This run uses the ASAP7 PDK with modified .lib files. The gates' delay, capacitance and power values were changed, so the results differ from those of the original ASAP7. The other PDK files (.lef, .gds, wire RC) are unchanged.

--- src/rtl/reg_file_sb_if.sv ---
// -----------------------------------------------------------------------------
// reg_file_sb_if
// Bundles the register-file bus between issue/writeback (master) and the
// register file (slave).
//
// Signals (direction as seen from the slave):
//   write_en, write_addr, write_data   in   writeback port
//   read_addr1, read_addr2             in   read port addresses
//   reserve_en, reserve_addr           in   scoreboard reservation
//   read_data1, read_data2             out  combinational read data
//   busy1, busy2                       out  pending-writeback flags per read port
//   reserve_err                        out  registered double-reservation pulse
// -----------------------------------------------------------------------------
interface reg_file_sb_if #(
    parameter int DATA_W = 16,
    parameter int ADDR_W = 3
);
    logic              write_en;
    logic [ADDR_W-1:0] write_addr;
    logic [DATA_W-1:0] write_data;
    logic [ADDR_W-1:0] read_addr1;
    logic [ADDR_W-1:0] read_addr2;
    logic [DATA_W-1:0] read_data1;
    logic [DATA_W-1:0] read_data2;
    logic              reserve_en;
    logic [ADDR_W-1:0] reserve_addr;
    logic              busy1;
    logic              busy2;
    logic              reserve_err;

    modport master (
        output write_en, write_addr, write_data,
        output read_addr1, read_addr2,
        output reserve_en, reserve_addr,
        input  read_data1, read_data2,
        input  busy1, busy2, reserve_err
    );

    modport slave (
        input  write_en, write_addr, write_data,
        input  read_addr1, read_addr2,
        input  reserve_en, reserve_addr,
        output read_data1, read_data2,
        output busy1, busy2, reserve_err
    );
endinterface

--- src/rtl/reg_file_sb.sv ---
// -----------------------------------------------------------------------------
// reg_file_sb
// General-purpose register file: two combinational read ports with
// write-to-read bypass, one synchronous write port, optional hardwired-zero R0,
// and a per-register busy scoreboard used by issue logic to spot RAW hazards.
//
// Ports:
//   clk       in   system clock, rising edge
//   rst       in   asynchronous reset, active-high
//   bus       reg_file_sb_if.slave (write, read, reserve, busy, reserve_err)
//   wb_count  out  [15:0] saturating count of accepted writes
//                  (present only when REG_FILE_STATS_EN is defined)
//
// Optional feature macro: REG_FILE_STATS_EN
// -----------------------------------------------------------------------------
module reg_file_sb #(
    parameter int DATA_W   = 16,
    parameter int ADDR_W   = 3,
    parameter int ZERO_REG = 1
) (
    input  logic               clk,
    input  logic               rst,
    reg_file_sb_if.slave       bus
`ifdef REG_FILE_STATS_EN
    ,
    output logic [15:0]        wb_count
`endif
);
    localparam int DEPTH = 1 << ADDR_W;

    logic [DATA_W-1:0] mem [DEPTH];
    logic [DEPTH-1:0]  busy;
    logic [DEPTH-1:0]  busy_nxt;
    logic              reserve_err_q;

    logic              wr_ok;
    logic              rsv_ok;
    logic [ADDR_W-1:0] rd_addr [2];
    logic [DATA_W-1:0] rd_data [2];
    logic              rd_busy [2];

    // A write or reservation aimed at a hardwired R0 is dropped entirely.
    // Writes are also masked during reset so the bypass cannot leak write_data
    // while the array is being held at zero.
    assign wr_ok  = bus.write_en && !rst &&
                    !((ZERO_REG != 0) && (bus.write_addr == '0));
    assign rsv_ok = bus.reserve_en &&
                    !((ZERO_REG != 0) && (bus.reserve_addr == '0));

    assign rd_addr[0] = bus.read_addr1;
    assign rd_addr[1] = bus.read_addr2;

    // Read ports: array value, overridden by a same-cycle write (which also
    // resolves the hazard, so busy drops), overridden again by hardwired R0.
    always_comb begin
        for (int p = 0; p < 2; p++) begin
            // NOTE: every output of a combinational block gets a default
            // before any conditional override, otherwise a latch is inferred.
            rd_data[p] = mem[rd_addr[p]];
            rd_busy[p] = busy[rd_addr[p]];
            if (wr_ok && (bus.write_addr == rd_addr[p])) begin
                rd_data[p] = bus.write_data;
                rd_busy[p] = 1'b0;
            end
            if ((ZERO_REG != 0) && (rd_addr[p] == '0)) begin
                rd_data[p] = '0;
                rd_busy[p] = 1'b0;
            end
        end
    end

    assign bus.read_data1  = rd_data[0];
    assign bus.read_data2  = rd_data[1];
    assign bus.busy1       = rd_busy[0];
    assign bus.busy2       = rd_busy[1];
    assign bus.reserve_err = reserve_err_q;

    // Writeback clears, reservation sets; the set comes last so a younger
    // instruction's reservation survives a same-cycle writeback of an older one.
    always_comb begin
        busy_nxt = busy;
        if (wr_ok)
            busy_nxt[bus.write_addr] = 1'b0;
        if (rsv_ok)
            busy_nxt[bus.reserve_addr] = 1'b1;
    end

    always_ff @(posedge clk or posedge rst) begin
        if (rst) begin
            // NOTE: the array is reset explicitly because software expects
            // every register to read zero after reset; this keeps it in flops.
            for (int i = 0; i < DEPTH; i++)
                mem[i] <= '0;
            busy          <= '0;
            reserve_err_q <= 1'b0;
        end else begin
            // NOTE: sequential state uses non-blocking assignments so every
            // flop samples pre-edge values regardless of statement order.
            if (wr_ok)
                mem[bus.write_addr] <= bus.write_data;
            busy          <= busy_nxt;
            // A same-cycle writeback to the same register retires the old
            // reservation, so the new one is not a double booking.
            reserve_err_q <= rsv_ok && busy[bus.reserve_addr] &&
                             !(bus.write_en && (bus.write_addr == bus.reserve_addr));
        end
    end

`ifdef REG_FILE_STATS_EN
    always_ff @(posedge clk or posedge rst) begin
        if (rst)
            wb_count <= '0;
        else if (wr_ok && (wb_count != 16'hFFFF))
            wb_count <= wb_count + 16'd1;
    end
`endif

endmodule

--- src/flat_wrapper.sv ---
// flat-port wrapper written by rule: the top's interface ports become plain ports
module reg_file_sb_flat 
#(
    parameter int DATA_W   = 16,
    parameter int ADDR_W   = 3,
    parameter int ZERO_REG = 1
)
  (clk, rst, bus_write_en, bus_write_addr, bus_write_data, bus_read_addr1, bus_read_addr2, bus_reserve_en, bus_reserve_addr, bus_read_data1, bus_read_data2, bus_busy1, bus_busy2, bus_reserve_err);
  reg_file_sb_if #(.DATA_W(DATA_W), .ADDR_W(ADDR_W)) bus_i ();
  input  logic clk;
  input  logic rst;
  input wire logic [$bits(bus_i.write_en)-1:0] bus_write_en;
  input wire logic [$bits(bus_i.write_addr)-1:0] bus_write_addr;
  input wire logic [$bits(bus_i.write_data)-1:0] bus_write_data;
  input wire logic [$bits(bus_i.read_addr1)-1:0] bus_read_addr1;
  input wire logic [$bits(bus_i.read_addr2)-1:0] bus_read_addr2;
  input wire logic [$bits(bus_i.reserve_en)-1:0] bus_reserve_en;
  input wire logic [$bits(bus_i.reserve_addr)-1:0] bus_reserve_addr;
  output wire logic [$bits(bus_i.read_data1)-1:0] bus_read_data1;
  output wire logic [$bits(bus_i.read_data2)-1:0] bus_read_data2;
  output wire logic [$bits(bus_i.busy1)-1:0] bus_busy1;
  output wire logic [$bits(bus_i.busy2)-1:0] bus_busy2;
  output wire logic [$bits(bus_i.reserve_err)-1:0] bus_reserve_err;
  assign bus_i.write_en = bus_write_en;
  assign bus_i.write_addr = bus_write_addr;
  assign bus_i.write_data = bus_write_data;
  assign bus_i.read_addr1 = bus_read_addr1;
  assign bus_i.read_addr2 = bus_read_addr2;
  assign bus_i.reserve_en = bus_reserve_en;
  assign bus_i.reserve_addr = bus_reserve_addr;
  assign bus_read_data1 = bus_i.read_data1;
  assign bus_read_data2 = bus_i.read_data2;
  assign bus_busy1 = bus_i.busy1;
  assign bus_busy2 = bus_i.busy2;
  assign bus_reserve_err = bus_i.reserve_err;
  reg_file_sb #(.DATA_W(DATA_W), .ADDR_W(ADDR_W), .ZERO_REG(ZERO_REG)) u_core (.clk(clk), .rst(rst), .bus(bus_i));
endmodule
--- config.mk ---
export PLATFORM = asap7
export DESIGN_NAME = reg_file_sb_flat
export DESIGN_NICKNAME = d
export VERILOG_FILES = /design/src/rtl/reg_file_sb_if.sv /design/src/rtl/reg_file_sb.sv /design/src/flat_wrapper.sv
export SDC_FILE = /design/constraint.sdc
export NUM_CORES = 1
export LEC_CHECK = 0
export BUFFER_PORTS_ARGS = -buffer_cell BUFx3_ASAP7_75t_R
export CELL_PAD_IN_SITES_DETAIL_PLACEMENT = 0
export CELL_PAD_IN_SITES_GLOBAL_PLACEMENT = 1
export CORE_AREA = 1 1 17.8 18
export CORNER = WC
export CTS_CLUSTER_SIZE = 12
export DETAILED_ROUTE_END_ITERATION = 16
export DIE_AREA = 0 0 18.8 19
export GPL_TIMING_DRIVEN = 0
export MAX_ROUTING_LAYER = M5
export PLACE_DENSITY = 0.79
export RECOVER_POWER = 50
export SYNTH_ARGS = -nofsm -noshare
export SYNTH_HDL_FRONTEND = slang
export SYNTH_SLANG_ARGS = --single-unit
export WC_NLDM_LIB_FILES = /design/modified/asap7sc7p5t_AO_RVT_SS_nldm_211120.lib /design/modified/asap7sc7p5t_INVBUF_RVT_SS_nldm_220122.lib /design/modified/asap7sc7p5t_OA_RVT_SS_nldm_211120.lib /design/modified/asap7sc7p5t_SIMPLE_RVT_SS_nldm_211120.lib /design/modified/asap7sc7p5t_SEQ_RVT_SS_nldm_220123.lib
--- constraint.sdc ---
# times in ps, capacitances in fF
create_clock -name clk -period 1140 [get_ports clk]
set_input_delay 285 -clock clk [delete_from_list [all_inputs] [get_ports clk]]
set_output_delay 285 -clock clk [all_outputs]
set_load 1 [all_outputs]
--- asap7_excerpts/config.mk ---
# Some lines of asap7/config.mk
# A value set with ?= is a default, which the design's own settings replace.
export DONT_USE_CELLS          = *x1p*_ASAP7* *xp*_ASAP7*
export DONT_USE_CELLS          += SDF* ICG*
export IO_PLACER_H             ?= M4
export IO_PLACER_V             ?= M5
export PLACE_DENSITY ?= 0.60
export MIN_ROUTING_LAYER       ?= M2
export MIN_CLK_ROUTING_LAYER   ?= M4
export MAX_ROUTING_LAYER       ?= M7
--- asap7_excerpts/tech.lef ---
# Some lines of asap7/lef/asap7_tech_1x_201209.lef
LAYER M1
  TYPE ROUTING ;
  DIRECTION VERTICAL ;
  PITCH 0.036 ;
  WIDTH 0.018 ;
END M1
LAYER M2
  TYPE ROUTING ;
  DIRECTION HORIZONTAL ;
  WIDTH 0.018 ;
  PITCH 0.045 0.036 ;
END M2
LAYER M3
  TYPE ROUTING ;
  DIRECTION VERTICAL ;
  PITCH 0.036 ;
  WIDTH 0.018 ;
END M3
LAYER M4
  TYPE ROUTING ;
  DIRECTION HORIZONTAL ;
  PITCH 0.048 ;
  WIDTH 0.024 ;
END M4
LAYER M5
  TYPE ROUTING ;
  DIRECTION VERTICAL ;
  PITCH 0.048 ;
  WIDTH 0.024 ;
END M5
LAYER M6
  TYPE ROUTING ;
  DIRECTION HORIZONTAL ;
  PITCH 0.064 ;
  WIDTH 0.032 ;
END M6
LAYER M7
  TYPE ROUTING ;
  DIRECTION VERTICAL ;
  PITCH 0.064 ;
  WIDTH 0.032 ;
  TYPE ROUTING ;
  DIRECTION VERTICAL ;
END M7
# Some lines of asap7/lef/asap7sc7p5t_28_R_1x_220121a.lef
SITE asap7sc7p5t
  CLASS CORE ;
  SIZE 0.054 BY 0.270 ;
END asap7sc7p5t
--- asap7_excerpts/setRC.tcl ---
# Some lines of asap7/setRC.tcl
# Resistance in kohm and capacitance in fF, per um of wire. Final timing uses extracted values instead.
set_layer_rc -layer M2 -resistance 4.62311E-02 -capacitance 1.84542E-01
set_layer_rc -layer M3 -resistance 3.63251E-02 -capacitance 1.53955E-01
set_layer_rc -layer M4 -resistance 2.03083E-02 -capacitance 1.89434E-01
set_layer_rc -layer M5 -resistance 1.93005E-02 -capacitance 1.71593E-01
set_layer_rc -layer M6 -resistance 1.18619E-02 -capacitance 1.76146E-01
set_layer_rc -layer M7 -resistance 1.25311E-02 -capacitance 1.47030E-01
set_wire_rc -signal -resistance 3.23151E-02 -capacitance 1.73323E-01
set_wire_rc -clock -resistance 5.13971E-02 -capacitance 1.44549E-01
--- asap7_excerpts/modified/cells.lib ---
/* modified .lib (not the original values) */
/* Excerpt of the modified library that the flow read. It holds, for a selection of cell families,
   the type with the most total area after synthesis. It also covers part of the worst setup path
   after layout. Delay tables are given for some arcs of that path, cut to the rows and columns near
   its slews and loads. Of an arc's conditions, only those that set its delay on the path are kept.
   Further tables are examples, with their first few index points only. Units and nominal
   conditions, the same in each file, are given once. Everything else is left out. */
/* /design/modified/asap7sc7p5t_AO_RVT_SS_nldm_211120.lib (modified) */
library (asap7sc7p5t_AO_RVT_SS_nldm_211120) {
  delay_model : table_lookup;
  capacitive_load_unit (1,ff);
  leakage_power_unit : "1pW";
  time_unit : "1ps";
  voltage_unit : "1V";
  nom_voltage : 0.63;
  lu_table_template (delay_template_7x7_x1) {
    variable_1 : input_net_transition;
    variable_2 : total_output_net_capacitance;
  }
  cell (AO221x1_ASAP7_75t_R) {
    area : 0.1458;
    leakage_power () {
      value : 574.481;
    }
    pin (Y) {
      direction : output;
      function : "(A1 * A2) + (B1 * B2) + (C)";
      max_capacitance : 46.08;
    }
    pin (A1) {
      direction : input;
      capacitance : 0.288522;
    }
    pin (A2) {
      direction : input;
      capacitance : 0.267081;
    }
    pin (B1) {
      direction : input;
      capacitance : 0.319213;
    }
    pin (B2) {
      direction : input;
      capacitance : 0.2977;
    }
    pin (C) {
      direction : input;
      capacitance : 0.295611;
    }
  }
  cell (AOI22x1_ASAP7_75t_R) {
    area : 0.1458;
    pin (Y) {
      direction : output;
      function : "(!A1 * !B1) + (!A1 * !B2) + (!A2 * !B1) + (!A2 * !B2)";
      max_capacitance : 46.08;
      timing () {
        related_pin : "A1";
        timing_sense : negative_unate;
        timing_type : combinational;
        when : "(A2 * !B1 * B2)";
        cell_fall (delay_template_7x7_x1) {
          index_1 ("20, 40");
          index_2 ("2.88, 5.76");
          values ( \
            "22.6988, 34.3351", \
            "27.4036, 39.2163" \
          );
        }
      }
    }
    pin (A1) {
      direction : input;
      capacitance : 0.651853;
    }
    pin (A2) {
      direction : input;
      capacitance : 0.740579;
    }
    pin (B1) {
      direction : input;
      capacitance : 0.594744;
    }
    pin (B2) {
      direction : input;
      capacitance : 0.685311;
    }
  }
}
/* /design/modified/asap7sc7p5t_INVBUF_RVT_SS_nldm_220122.lib (modified) */
library (asap7sc7p5t_INVBUF_RVT_SS_nldm_211120) {
  lu_table_template (delay_template_7x7_x1) {
    variable_1 : input_net_transition;
    variable_2 : total_output_net_capacitance;
  }
  cell (BUFx16f_ASAP7_75t_R) {
    area : 0.32076;
    pin (Y) {
      direction : output;
      function : "A";
      max_capacitance : 737.28;
      timing () {
        related_pin : "A";
        timing_sense : positive_unate;
        timing_type : combinational;
        cell_rise (delay_template_7x7_x1) {
          index_1 ("80, 160");
          index_2 ("11.52, 23.04, 46.08");
          values ( \
            "49.8418, 55.8345, 66.3471", \
            "64.87, 70.9935, 81.7401" \
          );
        }
      }
    }
    pin (A) {
      direction : input;
      capacitance : 1.41453;
    }
  }
  cell (BUFx2_ASAP7_75t_R) {
    area : 0.0729;
    pin (Y) {
      direction : output;
      function : "A";
      max_capacitance : 92.16;
      timing () {
        related_pin : "A";
        timing_sense : positive_unate;
        timing_type : combinational;
        cell_fall (delay_template_7x7_x1) {
          index_1 ("5, 10, 20");
          index_2 ("2.88, 5.76, 11.52");
          values ( \
            "32.3373, 40.2369, 54.6986", \
            "33.9744, 41.8852, 56.3616", \
            "37.607, 45.5072, 60.0092" \
          );
        }
      }
    }
    pin (A) {
      direction : input;
      capacitance : 0.329225;
    }
  }
  cell (BUFx6f_ASAP7_75t_R) {
    area : 0.1458;
    leakage_power () {
      value : 2036.78;
    }
    pin (Y) {
      direction : output;
      function : "A";
      max_capacitance : 184.32;
      timing () {
        related_pin : "A";
        timing_sense : positive_unate;
        timing_type : combinational;
        cell_rise (delay_template_7x7_x1) {
          index_1 ("10, 20");
          index_2 ("5.76, 11.52, 23.04");
          values ( \
            "26.2877, 32.9521, 45.683", \
            "29.8465, 36.5101, 49.2132" \
          );
        }
        cell_fall (delay_template_7x7_x1) {
          index_1 ("10, 20, 40, 80, 160");
          index_2 ("2.88, 5.76, 11.52");
          values ( \
            "25.3251, 28.6431, 34.2268", \
            "28.8082, 32.1925, 37.8381", \
            "35.6888, 39.0962, 44.7122", \
            "45.8207, 49.4843, 55.4354", \
            "59.1864, 63.2342, 69.599" \
          );
        }
      }
    }
    pin (A) {
      direction : input;
      capacitance : 0.727506;
    }
  }
  cell (INVx1_ASAP7_75t_R) {
    area : 0.04374;
    leakage_power () {
      value : 403.08;
    }
    pin (Y) {
      direction : output;
      function : "!A";
      max_capacitance : 46.08;
    }
    pin (A) {
      direction : input;
      capacitance : 0.572978;
    }
  }
  cell (INVx5_ASAP7_75t_R) {
    area : 0.10206;
    pin (Y) {
      direction : output;
      function : "!A";
      max_capacitance : 184.32;
      timing () {
        related_pin : "A";
        timing_sense : negative_unate;
        timing_type : combinational;
        cell_rise (delay_template_7x7_x1) {
          index_1 ("20, 40, 80, 160");
          index_2 ("23.04, 46.08, 92.16");
          values ( \
            "37.778, 65.6524, 121.315", \
            "44.7793, 72.6457, 128.145", \
            "58.8772, 87.0283, 142.477", \
            "80.0406, 114.959, 171.357" \
          );
        }
      }
    }
    pin (A) {
      direction : input;
      capacitance : 2.67081;
    }
  }
}
/* /design/modified/asap7sc7p5t_OA_RVT_SS_nldm_211120.lib (modified) */
library (asap7sc7p5t_OA_RVT_SS_nldm_211120) {
  lu_table_template (delay_template_7x7_x1) {
    variable_1 : input_net_transition;
    variable_2 : total_output_net_capacitance;
  }
  power_lut_template (power_template_7x7_x1) {
    variable_1 : input_transition_time;
    variable_2 : total_output_net_capacitance;
  }
  cell (OA21x2_ASAP7_75t_R) {
    area : 0.10206;
    leakage_power () {
      value : 873.488;
    }
    pin (Y) {
      direction : output;
      function : "(A1 * B) + (A2 * B)";
      max_capacitance : 92.16;
      timing () {
        related_pin : "A1";
        timing_sense : positive_unate;
        timing_type : combinational;
        cell_rise (delay_template_7x7_x1) {
          index_1 ("5, 10, 20");
          index_2 ("1.44, 2.88, 5.76");
          values ( \
            "28.0835, 33.4795, 42.8977", \
            "29.5074, 34.9109, 44.3322", \
            "32.7181, 38.0958, 47.5242" \
          );
        }
      }
      internal_power () {
        related_pin : "B";
        when : "(!A1 * A2)";
        rise_power (power_template_7x7_x1) {
          index_1 ("5, 10, 20");
          index_2 ("1.44, 2.88");
          values ( \
            "0.122512, 0.127894", \
            "0.120798, 0.12599", \
            "0.117903, 0.122605" \
          );
        }
      }
    }
    pin (A1) {
      direction : input;
      capacitance : 0.348843;
    }
    pin (A2) {
      direction : input;
      capacitance : 0.369188;
    }
    pin (B) {
      direction : input;
      capacitance : 0.361493;
    }
  }
}
/* /design/modified/asap7sc7p5t_SIMPLE_RVT_SS_nldm_211120.lib (modified) */
library (asap7sc7p5t_SIMPLE_RVT_SS_nldm_211120) {
  lu_table_template (delay_template_7x7_x1) {
    variable_1 : input_net_transition;
    variable_2 : total_output_net_capacitance;
  }
  power_lut_template (power_template_7x7_x1) {
    variable_1 : input_transition_time;
    variable_2 : total_output_net_capacitance;
  }
  cell (AND3x1_ASAP7_75t_R) {
    area : 0.08748;
    leakage_power () {
      value : 814.212;
    }
    pin (Y) {
      direction : output;
      function : "(A * B * C)";
      max_capacitance : 46.08;
      timing () {
        related_pin : "B";
        timing_sense : positive_unate;
        timing_type : combinational;
        cell_rise (delay_template_7x7_x1) {
          index_1 ("40, 80");
          index_2 ("0.72, 1.44");
          values ( \
            "37.0297, 42.1714", \
            "43.7564, 49.1152" \
          );
        }
      }
    }
    pin (A) {
      direction : input;
      capacitance : 0.471854;
    }
    pin (B) {
      direction : input;
      capacitance : 0.439574;
    }
    pin (C) {
      direction : input;
      capacitance : 0.438895;
    }
  }
  cell (NAND2x1_ASAP7_75t_R) {
    area : 0.08748;
    leakage_power () {
      value : 611.94;
    }
    pin (Y) {
      direction : output;
      function : "(!A) + (!B)";
      max_capacitance : 46.08;
      timing () {
        related_pin : "A";
        timing_sense : negative_unate;
        timing_type : combinational;
        cell_rise (delay_template_7x7_x1) {
          index_1 ("5, 10");
          index_2 ("0.72, 1.44");
          values ( \
            "15.7, 20.6783", \
            "17.4246, 22.4456" \
          );
        }
      }
      internal_power () {
        related_pin : "B";
        rise_power (power_template_7x7_x1) {
          index_1 ("5, 10");
          index_2 ("0.72, 1.44, 2.88");
          values ( \
            "0.164124, 0.169258, 0.172992", \
            "0.157384, 0.163811, 0.168263" \
          );
        }
      }
    }
    pin (A) {
      direction : input;
      capacitance : 0.906401;
    }
    pin (B) {
      direction : input;
      capacitance : 0.905955;
    }
  }
  cell (NOR2x1_ASAP7_75t_R) {
    area : 0.08748;
    leakage_power () {
      value : 473.385;
    }
    pin (Y) {
      direction : output;
      function : "(!A * !B)";
      max_capacitance : 46.08;
      timing () {
        related_pin : "A";
        timing_sense : negative_unate;
        timing_type : combinational;
        cell_rise (delay_template_7x7_x1) {
          index_1 ("5, 10");
          index_2 ("0.72, 1.44, 2.88");
          values ( \
            "18.9648, 25.2889, 37.7992", \
            "21.1844, 27.5555, 40.1171" \
          );
        }
      }
    }
    pin (A) {
      direction : input;
      capacitance : 0.667546;
    }
    pin (B) {
      direction : input;
      capacitance : 0.678514;
    }
  }
  cell (OR3x1_ASAP7_75t_R) {
    area : 0.08748;
    leakage_power () {
      value : 636.922;
    }
    pin (Y) {
      direction : output;
      function : "(A) + (B) + (C)";
      max_capacitance : 46.08;
      timing () {
        related_pin : "A";
        timing_sense : positive_unate;
        timing_type : combinational;
        cell_rise (delay_template_7x7_x1) {
          index_1 ("5, 10");
          index_2 ("0.72, 1.44, 2.88");
          values ( \
            "24.8335, 31.1247, 43.18", \
            "27.0848, 33.407, 45.5191" \
          );
        }
      }
    }
    pin (A) {
      direction : input;
      capacitance : 0.488769;
    }
    pin (B) {
      direction : input;
      capacitance : 0.454704;
    }
    pin (C) {
      direction : input;
      capacitance : 0.455167;
    }
  }
  cell (TIEHIx1_ASAP7_75t_R) {
    area : 0.04374;
    leakage_power () {
      value : 0.767394;
    }
    pin (H) {
      direction : output;
      function : "1";
    }
  }
  cell (XNOR2x1_ASAP7_75t_R) {
    area : 0.17496;
    leakage_power () {
      value : 1994.18;
    }
    pin (Y) {
      direction : output;
      function : "(A * B) + (!A * !B)";
      max_capacitance : 46.08;
      timing () {
        related_pin : "A";
        timing_sense : positive_unate;
        timing_type : combinational;
        when : "B";
        cell_rise (delay_template_7x7_x1) {
          index_1 ("5, 10, 20");
          index_2 ("0.72, 1.44, 2.88");
          values ( \
            "41.4031, 46.3919, 54.5688", \
            "43.5078, 48.3807, 56.8571", \
            "48.5439, 53.2372, 61.5148" \
          );
        }
      }
    }
    pin (A) {
      direction : input;
      capacitance : 1.23986;
    }
    pin (B) {
      direction : input;
      capacitance : 1.24771;
    }
  }
}
/* /design/modified/asap7sc7p5t_SEQ_RVT_SS_nldm_220123.lib (modified) */
library (asap7sc7p5t_SEQ_RVT_SS_nldm_220123) {
  lu_table_template (delay_template_7x7) {
    variable_1 : input_net_transition;
    variable_2 : total_output_net_capacitance;
  }
  power_lut_template (passive_power_template_7x1) {
    variable_1 : input_transition_time;
  }
  cell (DFFASRHQNx1_ASAP7_75t_R) {
    area : 0.37908;
    leakage_power () {
      value : 1681.84;
    }
    pin (QN) {
      direction : output;
      function : "IQN";
      max_capacitance : 46.08;
      timing () {
        related_pin : "CLK";
        timing_sense : non_unate;
        timing_type : rising_edge;
        cell_rise (delay_template_7x7) {
          index_1 ("5, 10");
          index_2 ("0.72, 1.44");
          values ( \
            "87.4769, 96.9086", \
            "89.6136, 99.0624" \
          );
        }
      }
    }
    pin (CLK) {
      direction : input;
      capacitance : 0.355865;
      internal_power () {
        when : "(!D * !RESETN * !SETN * !QN)";
        rise_power (passive_power_template_7x1) {
          index_1 ("5, 10");
          values ( \
            "0.18255, 0.181199" \
          );
        }
      }
    }
    pin (D) {
      direction : input;
      capacitance : 0.432805;
    }
    pin (RESETN) {
      direction : input;
      capacitance : 0.5773;
    }
    pin (SETN) {
      direction : input;
      capacitance : 0.841656;
    }
    ff (IQN,IQNN) {
      clear : "!SETN";
      clocked_on : "CLK";
      next_state : "!D";
      preset : "!RESETN";
    }
  }
}
# results with the modified .lib
# [Word-level counts from Yosys, hierarchy flattened]
# Cells that the tools add are included.
[totals] in_bits=32 elab_cells=77 regBits=137 output_inout_bits=35
[classes] order_cmp=10 bitwise_logic=6 mux=29 n_eq_ne=3 reduce_logical=19
[ops] op="$mux 16" n=9
[ops] op="$bwmux 128" n=1
[ops] op="$bmux 16 s3" n=2
[ops] op="$demux 16 s3" n=1
[ops] op="$lt 3x4->1 const B" n=4
[ops] op="$mux 8" n=2
[ops] op="$ge 4x4->1 const B" n=3
[ops] op="$logic_not 3->1" n=4
[ops] op="$not 3->4" n=3
[ops] op="$logic_and 1x1->1" n=11
[ops] op="$bmux 1 s3" n=3
[ops] op="$eq 3x3->1" n=3
[ops] op="$mux 1" n=9
[ops] op="$and 8x8->8" n=1
[ops] op="$not 8->8" n=1
[ops] op="$or 8x8->8" n=1
[ops] op="$demux 1 s3" n=2
[ops] op="$ge 3x1->1 const B" n=2
[ops] op="$logic_not 1->1" n=4
[ops] op="$lt 4x1->1 const B" n=1

# [Logic depth before layout (Yosys ltp)]
[depth] word_depth=9 mapped_depth=8 mapped_depth_nobuf=4

# [Least setup slack after synthesis]
# OpenSTA, ideal clock, no wires.
[synth_timing] kind="input to output" from="input port rst" to="output port bus_read_data2[12]" path_buffers=4 path_slack_ps=93.8 required_ps=855.0 path_stages=8 t_arrival_ps=761.2 path_cell_list="BUFx6f > INVx2 > AND3x1 > BUFx6f > AOI22x1 > BUFx6f > AO32x1 > BUFx6f"
[synth_via] elab_chain_cells=6
[synth_rtl] element="from (decl)" line_no="flat_wrapper.sv:11" source="input logic rst;"
[synth_rtl] element="$logic_not 1->1 (no line)"
[synth_rtl] element="$logic_and 1x1->1 (2 in series)" line_no="reg_file_sb.sv:45" source="assign wr_ok = bus.write_en && !rst &&"
[synth_rtl] element="$logic_and 1x1->1" line_no="reg_file_sb.sv:61" source="if (wr_ok && (bus.write_addr == rd_addr[p])) begin"
[synth_rtl] element="$mux 16" line_no="reg_file_sb.sv:61"
[synth_rtl] element="$mux 16" line_no="reg_file_sb.sv:65" source="if ((ZERO_REG != 0) && (rd_addr[p] == '0)) begin"
[synth_rtl] element="to (decl)" line_no="flat_wrapper.sv:20" source="output wire logic [$bits(bus_i.read_data2)-1:0] bus_read_data2;"
# Every way passes these cells.

# [Worst setup path in the final report]
[layout_timing] from="input port rst" to="output port bus_read_data2[8]"
# The elaborated chain is that of the path after synthesis.

# [Use of the excerpt's cells after synthesis]
[synth_cells_by_type] cell_type="DFFASRHQNx1" n=120 area_um2=45.490
[synth_cells_by_type] cell_type="NAND2x1" n=217 area_um2=18.983
[synth_cells_by_type] cell_type="OA21x2" n=147 area_um2=15.003
[synth_cells_by_type] cell_type="BUFx6f" n=60 area_um2=8.748
[synth_cells_by_type] cell_type="AO221x1" n=34 area_um2=4.957
[synth_cells_by_type] cell_type="INVx1" n=98 area_um2=4.287
[synth_cells_by_type] cell_type="BUFx2" n=55 area_um2=4.010
[synth_cells_by_type] cell_type="OR3x1" n=35 area_um2=3.062
[synth_cells_by_type] cell_type="AND3x1" n=9 area_um2=0.787
[synth_cells_by_type] cell_type="XNOR2x1" n=3 area_um2=0.525
[synth_cells_by_type] cell_type="NOR2x1" n=4 area_um2=0.350
[synth_cells_by_type] cell_type="AOI22x1" n=2 area_um2=0.292
[synth_cells_by_type] cell_type="TIEHIx1" n=1 area_um2=0.044
[synth_cells_by_type] cell_type="other types (15)" n=256 area_um2=29.495
[synth_cells_by_type] cell_type="total" n=1041 area_um2=136.031

# [Cell delays on the worst setup path of the routed design]
# Extracted parasitics: loads include the wires, and delays are computed at the effective capacitance, not at the whole load.
[layout_launch] kind="input to output" port_arrival_ps=285.0
[layout_arcs] cell_type="BUFx2" arc="A->Y" edge_in_out="fall->fall" wire_delay_in_ps=0.0 input_transition_ps=0.1 load_cap_fF=7.36 arc_delay_ps=42.1
[layout_arcs] cell_type="INVx5" arc="A->Y" edge_in_out="fall->rise" wire_delay_in_ps=0.3 input_transition_ps=45.8 load_cap_fF=32.45 arc_delay_ps=49.8
[layout_arcs] cell_type="BUFx16f" arc="A->Y" edge_in_out="rise->rise" wire_delay_in_ps=0.7 input_transition_ps=104.3 load_cap_fF=31.89 arc_delay_ps=57.0
[layout_arcs] cell_type="AND3x1" arc="B->Y" edge_in_out="rise->rise" wire_delay_in_ps=0.6 input_transition_ps=46.8 load_cap_fF=0.88 arc_delay_ps=39.3
[layout_arcs] cell_type="BUFx6f" arc="A->Y" edge_in_out="rise->rise" wire_delay_in_ps=0.1 input_transition_ps=20.0 load_cap_fF=8.08 arc_delay_ps=31.6
[layout_arcs] cell_type="AOI22x1" arc="A1->Y" edge_in_out="rise->fall" wire_delay_in_ps=2.4 input_transition_ps=27.6 load_cap_fF=4.34 arc_delay_ps=30.1
[layout_arcs] cell_type="BUFx6f" arc="A->Y" edge_in_out="fall->fall" wire_delay_in_ps=0.2 input_transition_ps=51.0 load_cap_fF=6.22 arc_delay_ps=41.9
[layout_arcs] cell_type="AO32x1" arc="A1->Y" edge_in_out="fall->fall" wire_delay_in_ps=0.4 input_transition_ps=19.7 load_cap_fF=2.02 arc_delay_ps=47.6
[layout_arcs] cell_type="BUFx6f" arc="A->Y" edge_in_out="fall->fall" wire_delay_in_ps=0.5 input_transition_ps=29.2 load_cap_fF=0.44 arc_delay_ps=29.1
[layout_arcs] cell_type="BUFx3" arc="A->Y" edge_in_out="fall->fall" wire_delay_in_ps=0.0 input_transition_ps=8.6 load_cap_fF=1.34 arc_delay_ps=25.7
[layout_path_end] t_arrival_ps=684.6 required_ps=855.0 path_slack_ps=170.4

# results with the modified .lib
==> results list <==
* Status: complete, no violations
- Yosys attributes the largest share of cell area to DFFASRHQNx1 33%, NAND2x1 14%, OA21x2 11%, BUFx6f 6.4%, BUFx3 6.3%.
* Count of cell types in the netlist: 28
- In this run the horizontal extent of the chip is between 15 and 20 µm.
- Based on the critical path, the design can be clocked at up to ~1000 MHz.
* Switch share: roughly a quarter
- Dividing total power by cell area gives a power density of between 2000 and 3000 nW/µm².
- Global routing usage summed across all routing layers: 15.89%
- After synthesis, flip-flops and latches occupy 33.44% of the total area.
- Max-cap violations in this run came to 0.
* Via count: approximately 10000
* Mapped Area: around 140 µm²
- During placement, the flow inserted port buffers numbering 52.
* TritonCTS Buffers: 17
* Ratio of cells with drive above 1 in the final layout: 44.78%
* Number of violations reported at the end of detailed-routing iteration 0: 301
- Routed wire length: ~3600 µm
- On the final layout, the worst clock skew is approximately 6.8 ps.
- Fillers: between 1500 and 2000
- The worst hold path belongs to the class flop to flop.
- Master of the slowest instance on the critical path: BUFx16f
- TritonCTS built the clock tree.
- Final layout net count: ~1300
* Max Transition Viols Final: 0
* Instance count of the mapped netlist: between 1000 and 1500
- The first global-routing pass estimated approximately 5200 µm of wire.
* Design internal power: 0.3016 mW
- The finished layout holds 1370 standard cells, fillers aside.
- Minimum clock period after layout: between 900 and 1000 ps
- The most numerous cell type found on the critical path is BUFx6f.
- With fillers left out, the area of the finished cells amounts to about 150 µm².
- Clk Latency, worst-skew pair: between 100 and 150 ps
- Initial standard-cell utilization of the core: just under 50%
* Maximum number of pins on one net before global-route repair: 44
- #FFs+latches synth: 120
- Sequential Power Share: between 30% and 40%
* Antenna-violating nets left: 0
* Worst path cell trace: BUFx2 -> INVx5 -> BUFx16f -> AND3x1 -> BUFx6f -> AOI22x1 -> BUFx6f -> AO32x1 -> BUFx6f -> BUFx3
- Power share of the clock group: roughly 31%
* Syn avg cell area: 0.1307 µm²
* Average vias per placed instance: between 7 and 8
- 67 I/O pins were placed.
- The placed instances occupy a cell area of approximately 150 µm².
- Setup repair after global routing missed its margin: false
- Drt drc: 0
* Area fraction of the dominant cell type after synthesis: about a third
- The biggest area contributor in the post-synthesis netlist is DFFASRHQNx1.
* Critical path's largest stage delay: about 57 ps
* DIE HEIGHT: ~19 µm
* Final Wtd Congestion: approximately 0.66
* Root buf cell: BUFx4
- Area growth from synthesis to final layout: 13.72%
* Placed insts: between 1000 and 1500
* Hold-fix buffers, CTS: 0
- Via count of the first global-routing pass: 8839
* DPL Wire Length: around 2600 µm
- Deepest level of the CTS H-tree: 4
* Core Rows: 62
- VDD sags by at most approximately 1.4 mV.
- Pleak: approximately 660 nW
* Core Footprint: approximately 280 µm²
* Net Switching: 0.1043 mW
- In this run the tightest slew margin relative to its limit is around 17%.
- The count of endpoints failing hold in the final timing report is 0.
- STA puts the critical path data arrival time at just under 700 ps.
- Synth warn: 1
- Category of the most critical setup path: input port to primary output
- Number of gates resized after cts: 0
* Worst-path fanout max: 40
- In the final timing run, aggregate negative setup slack is 0 ps.
- Dividing the final minimum period by the clock period gives a little under nine tenths.
* Crit start category: input port
- The first detailed-routing pass took 4 iterations.
* Post-route total power: about 0.41 mW
* Crit. End Element: primary output
- Setup repair bufs after CTS: 0
* CTS max path bufs: 2
- Relative contribution of combinational cells to total power: between 30% and 40%
- # clock sinks: 120
* Routed wire per std cell: roughly 2.6 µm
* Antenna fix cells: 0
- Transition time at the pin with the least slew margin: approximately 270 ps
* Clock slew seen by the registers of the worst setup and hold paths: 21 ps
- At the worst endpoint, the required time is 855 ps.
- Area of the die: about 360 µm²
- Congestion Overflow GR: 0
- Setup violations remaining at the end of the flow were counted as 0.
-- registers in the layout, indices dropped and copies added, names as in the netlist --
signal and flops:
u_core.bus.reserve_err 1, u_core.busy 7, u_core.mem 112
-- worst max-delay path: cells and delay by family --
family | cells | cell delay, ps
AOI/OAI and AO/OA | 2 | 78
buffers and inverters | 7 | 277
and+or+nand+nor | 1 | 39
-- final cells by class --
type                       count  area [µm²]  share of cell area, %
timing repair buffer          54       4.928                  3.186
buffer                       234       25.28                  16.34
clock inverter                11      0.8748                 0.5655
clock buffer                  21       4.534                  2.931
sequential                   120       45.49                  29.41
multi-input combinational    585       60.22                  38.93
inverter                     101       4.505                  2.912
tap                          124       3.616                  2.337
tie                          120       5.249                  3.393
-- synth_stat cells --
library cell  count
AND3x1            9
BUFx3            98
OA21x2          147
NOR2x1            4
XNOR2x2           3
DFFASRHQNx1     120
AND2x4            2
INVx1            98
OR4x1             3
BUFx6f           60
BUFx2            55
BUFx12f          14
XOR2x2            3
BUFx4f            7
AND2x2            5
AO32x1           36
AO21x1            2
INVx2             3
AOI22x1           2
AND3x4            1
OR3x1            35
TIEHIx1           1
XNOR2x1           3
OR5x1             5
OA211x2          70
NAND2x1         217
AO221x1          34
AO31x2            4
-- power groups by stage --
stage	clock, mW	combinational [mW]	sequential, mW
after detailed placement	0	0.156	0.125
after global placement	0	0.154	0.125
after floorplan	0	0.132	0.122
after global routing	0.133	0.162	0.125
after CTS	0.129	0.156	0.124
final	0.127	0.156	0.124
-- cell families after synthesis --
logic type | count (synthesis) | synth area share (%)
simple gates | 281 | 18.38
flops | 120 | 33.44
compound gates | 295 | 24.79
other cells | 1 | 0.03215
buf+inv | 335 | 22.26
xor+xnor | 9 | 1.093
-- metal layers --
metal / wire, µm / part of all wire, % / track usage, %
M2: 1371 / 38 / 29.54
M3: 1793 / 50 / 24.99
M4: 346 / 9.7 / 2.465
M5: 55 / 1.5 / 2.348
M6: 0 / 0 / -
M7: 0 / 0 / -
-- metrics by stage --
step / setup WS (ps) / hold slack, ps / util [%]
after floorplan: 93.78 / 128.0 / -
after global placement: -58.98 / 132.9 / 53.31
after detailed placement: 194.4 / 133.2 / 53.56
after CTS: 193.2 / 133.9 / 55.49
after global routing: 159.7 / 136.6 / 55.20
final: 170.4 / 133.5 / 55.20
-- cell usage in the layout, fill, tap and decap left out, drive strengths merged --
master,Yosys,layout
OA211,70,70
BUF,234,309
OR5,5,5
OA21,147,147
XNOR2,6,6
OR4,3,3
AOI22,2,2
DFFASRHQN,120,120
AO31,4,4
AO32,36,36
INV,101,112
XOR2,3,3
AO221,34,34
OR3,35,35
AND3,10,10
AND2,7,7
TIEHI,1,120
AO21,2,2
NOR2,4,4
NAND2,217,217
-- path summary, 6_finish.rpt --
check,from,to,slack [ps],cells after the start
min in group asynchronous,rst,u_core.busy[3]$_DFF_PP0_,207,2
max,rst,bus_read_data2[8],170,10
max in group asynchronous,rst,u_core.mem[50]$_DFFE_PP0P_,685,4
min,u_core.mem[59]$_DFFE_PP0P_,u_core.mem[59]$_DFFE_PP0P_,134,3
max reg2reg,u_core.busy[5]$_DFF_PP0_,u_core.bus.reserve_err$_DFF_PP0_,829,6
min reg2reg,u_core.mem[59]$_DFFE_PP0P_,u_core.mem[59]$_DFFE_PP0P_,134,3
Power figures use the tool's default switching activity.
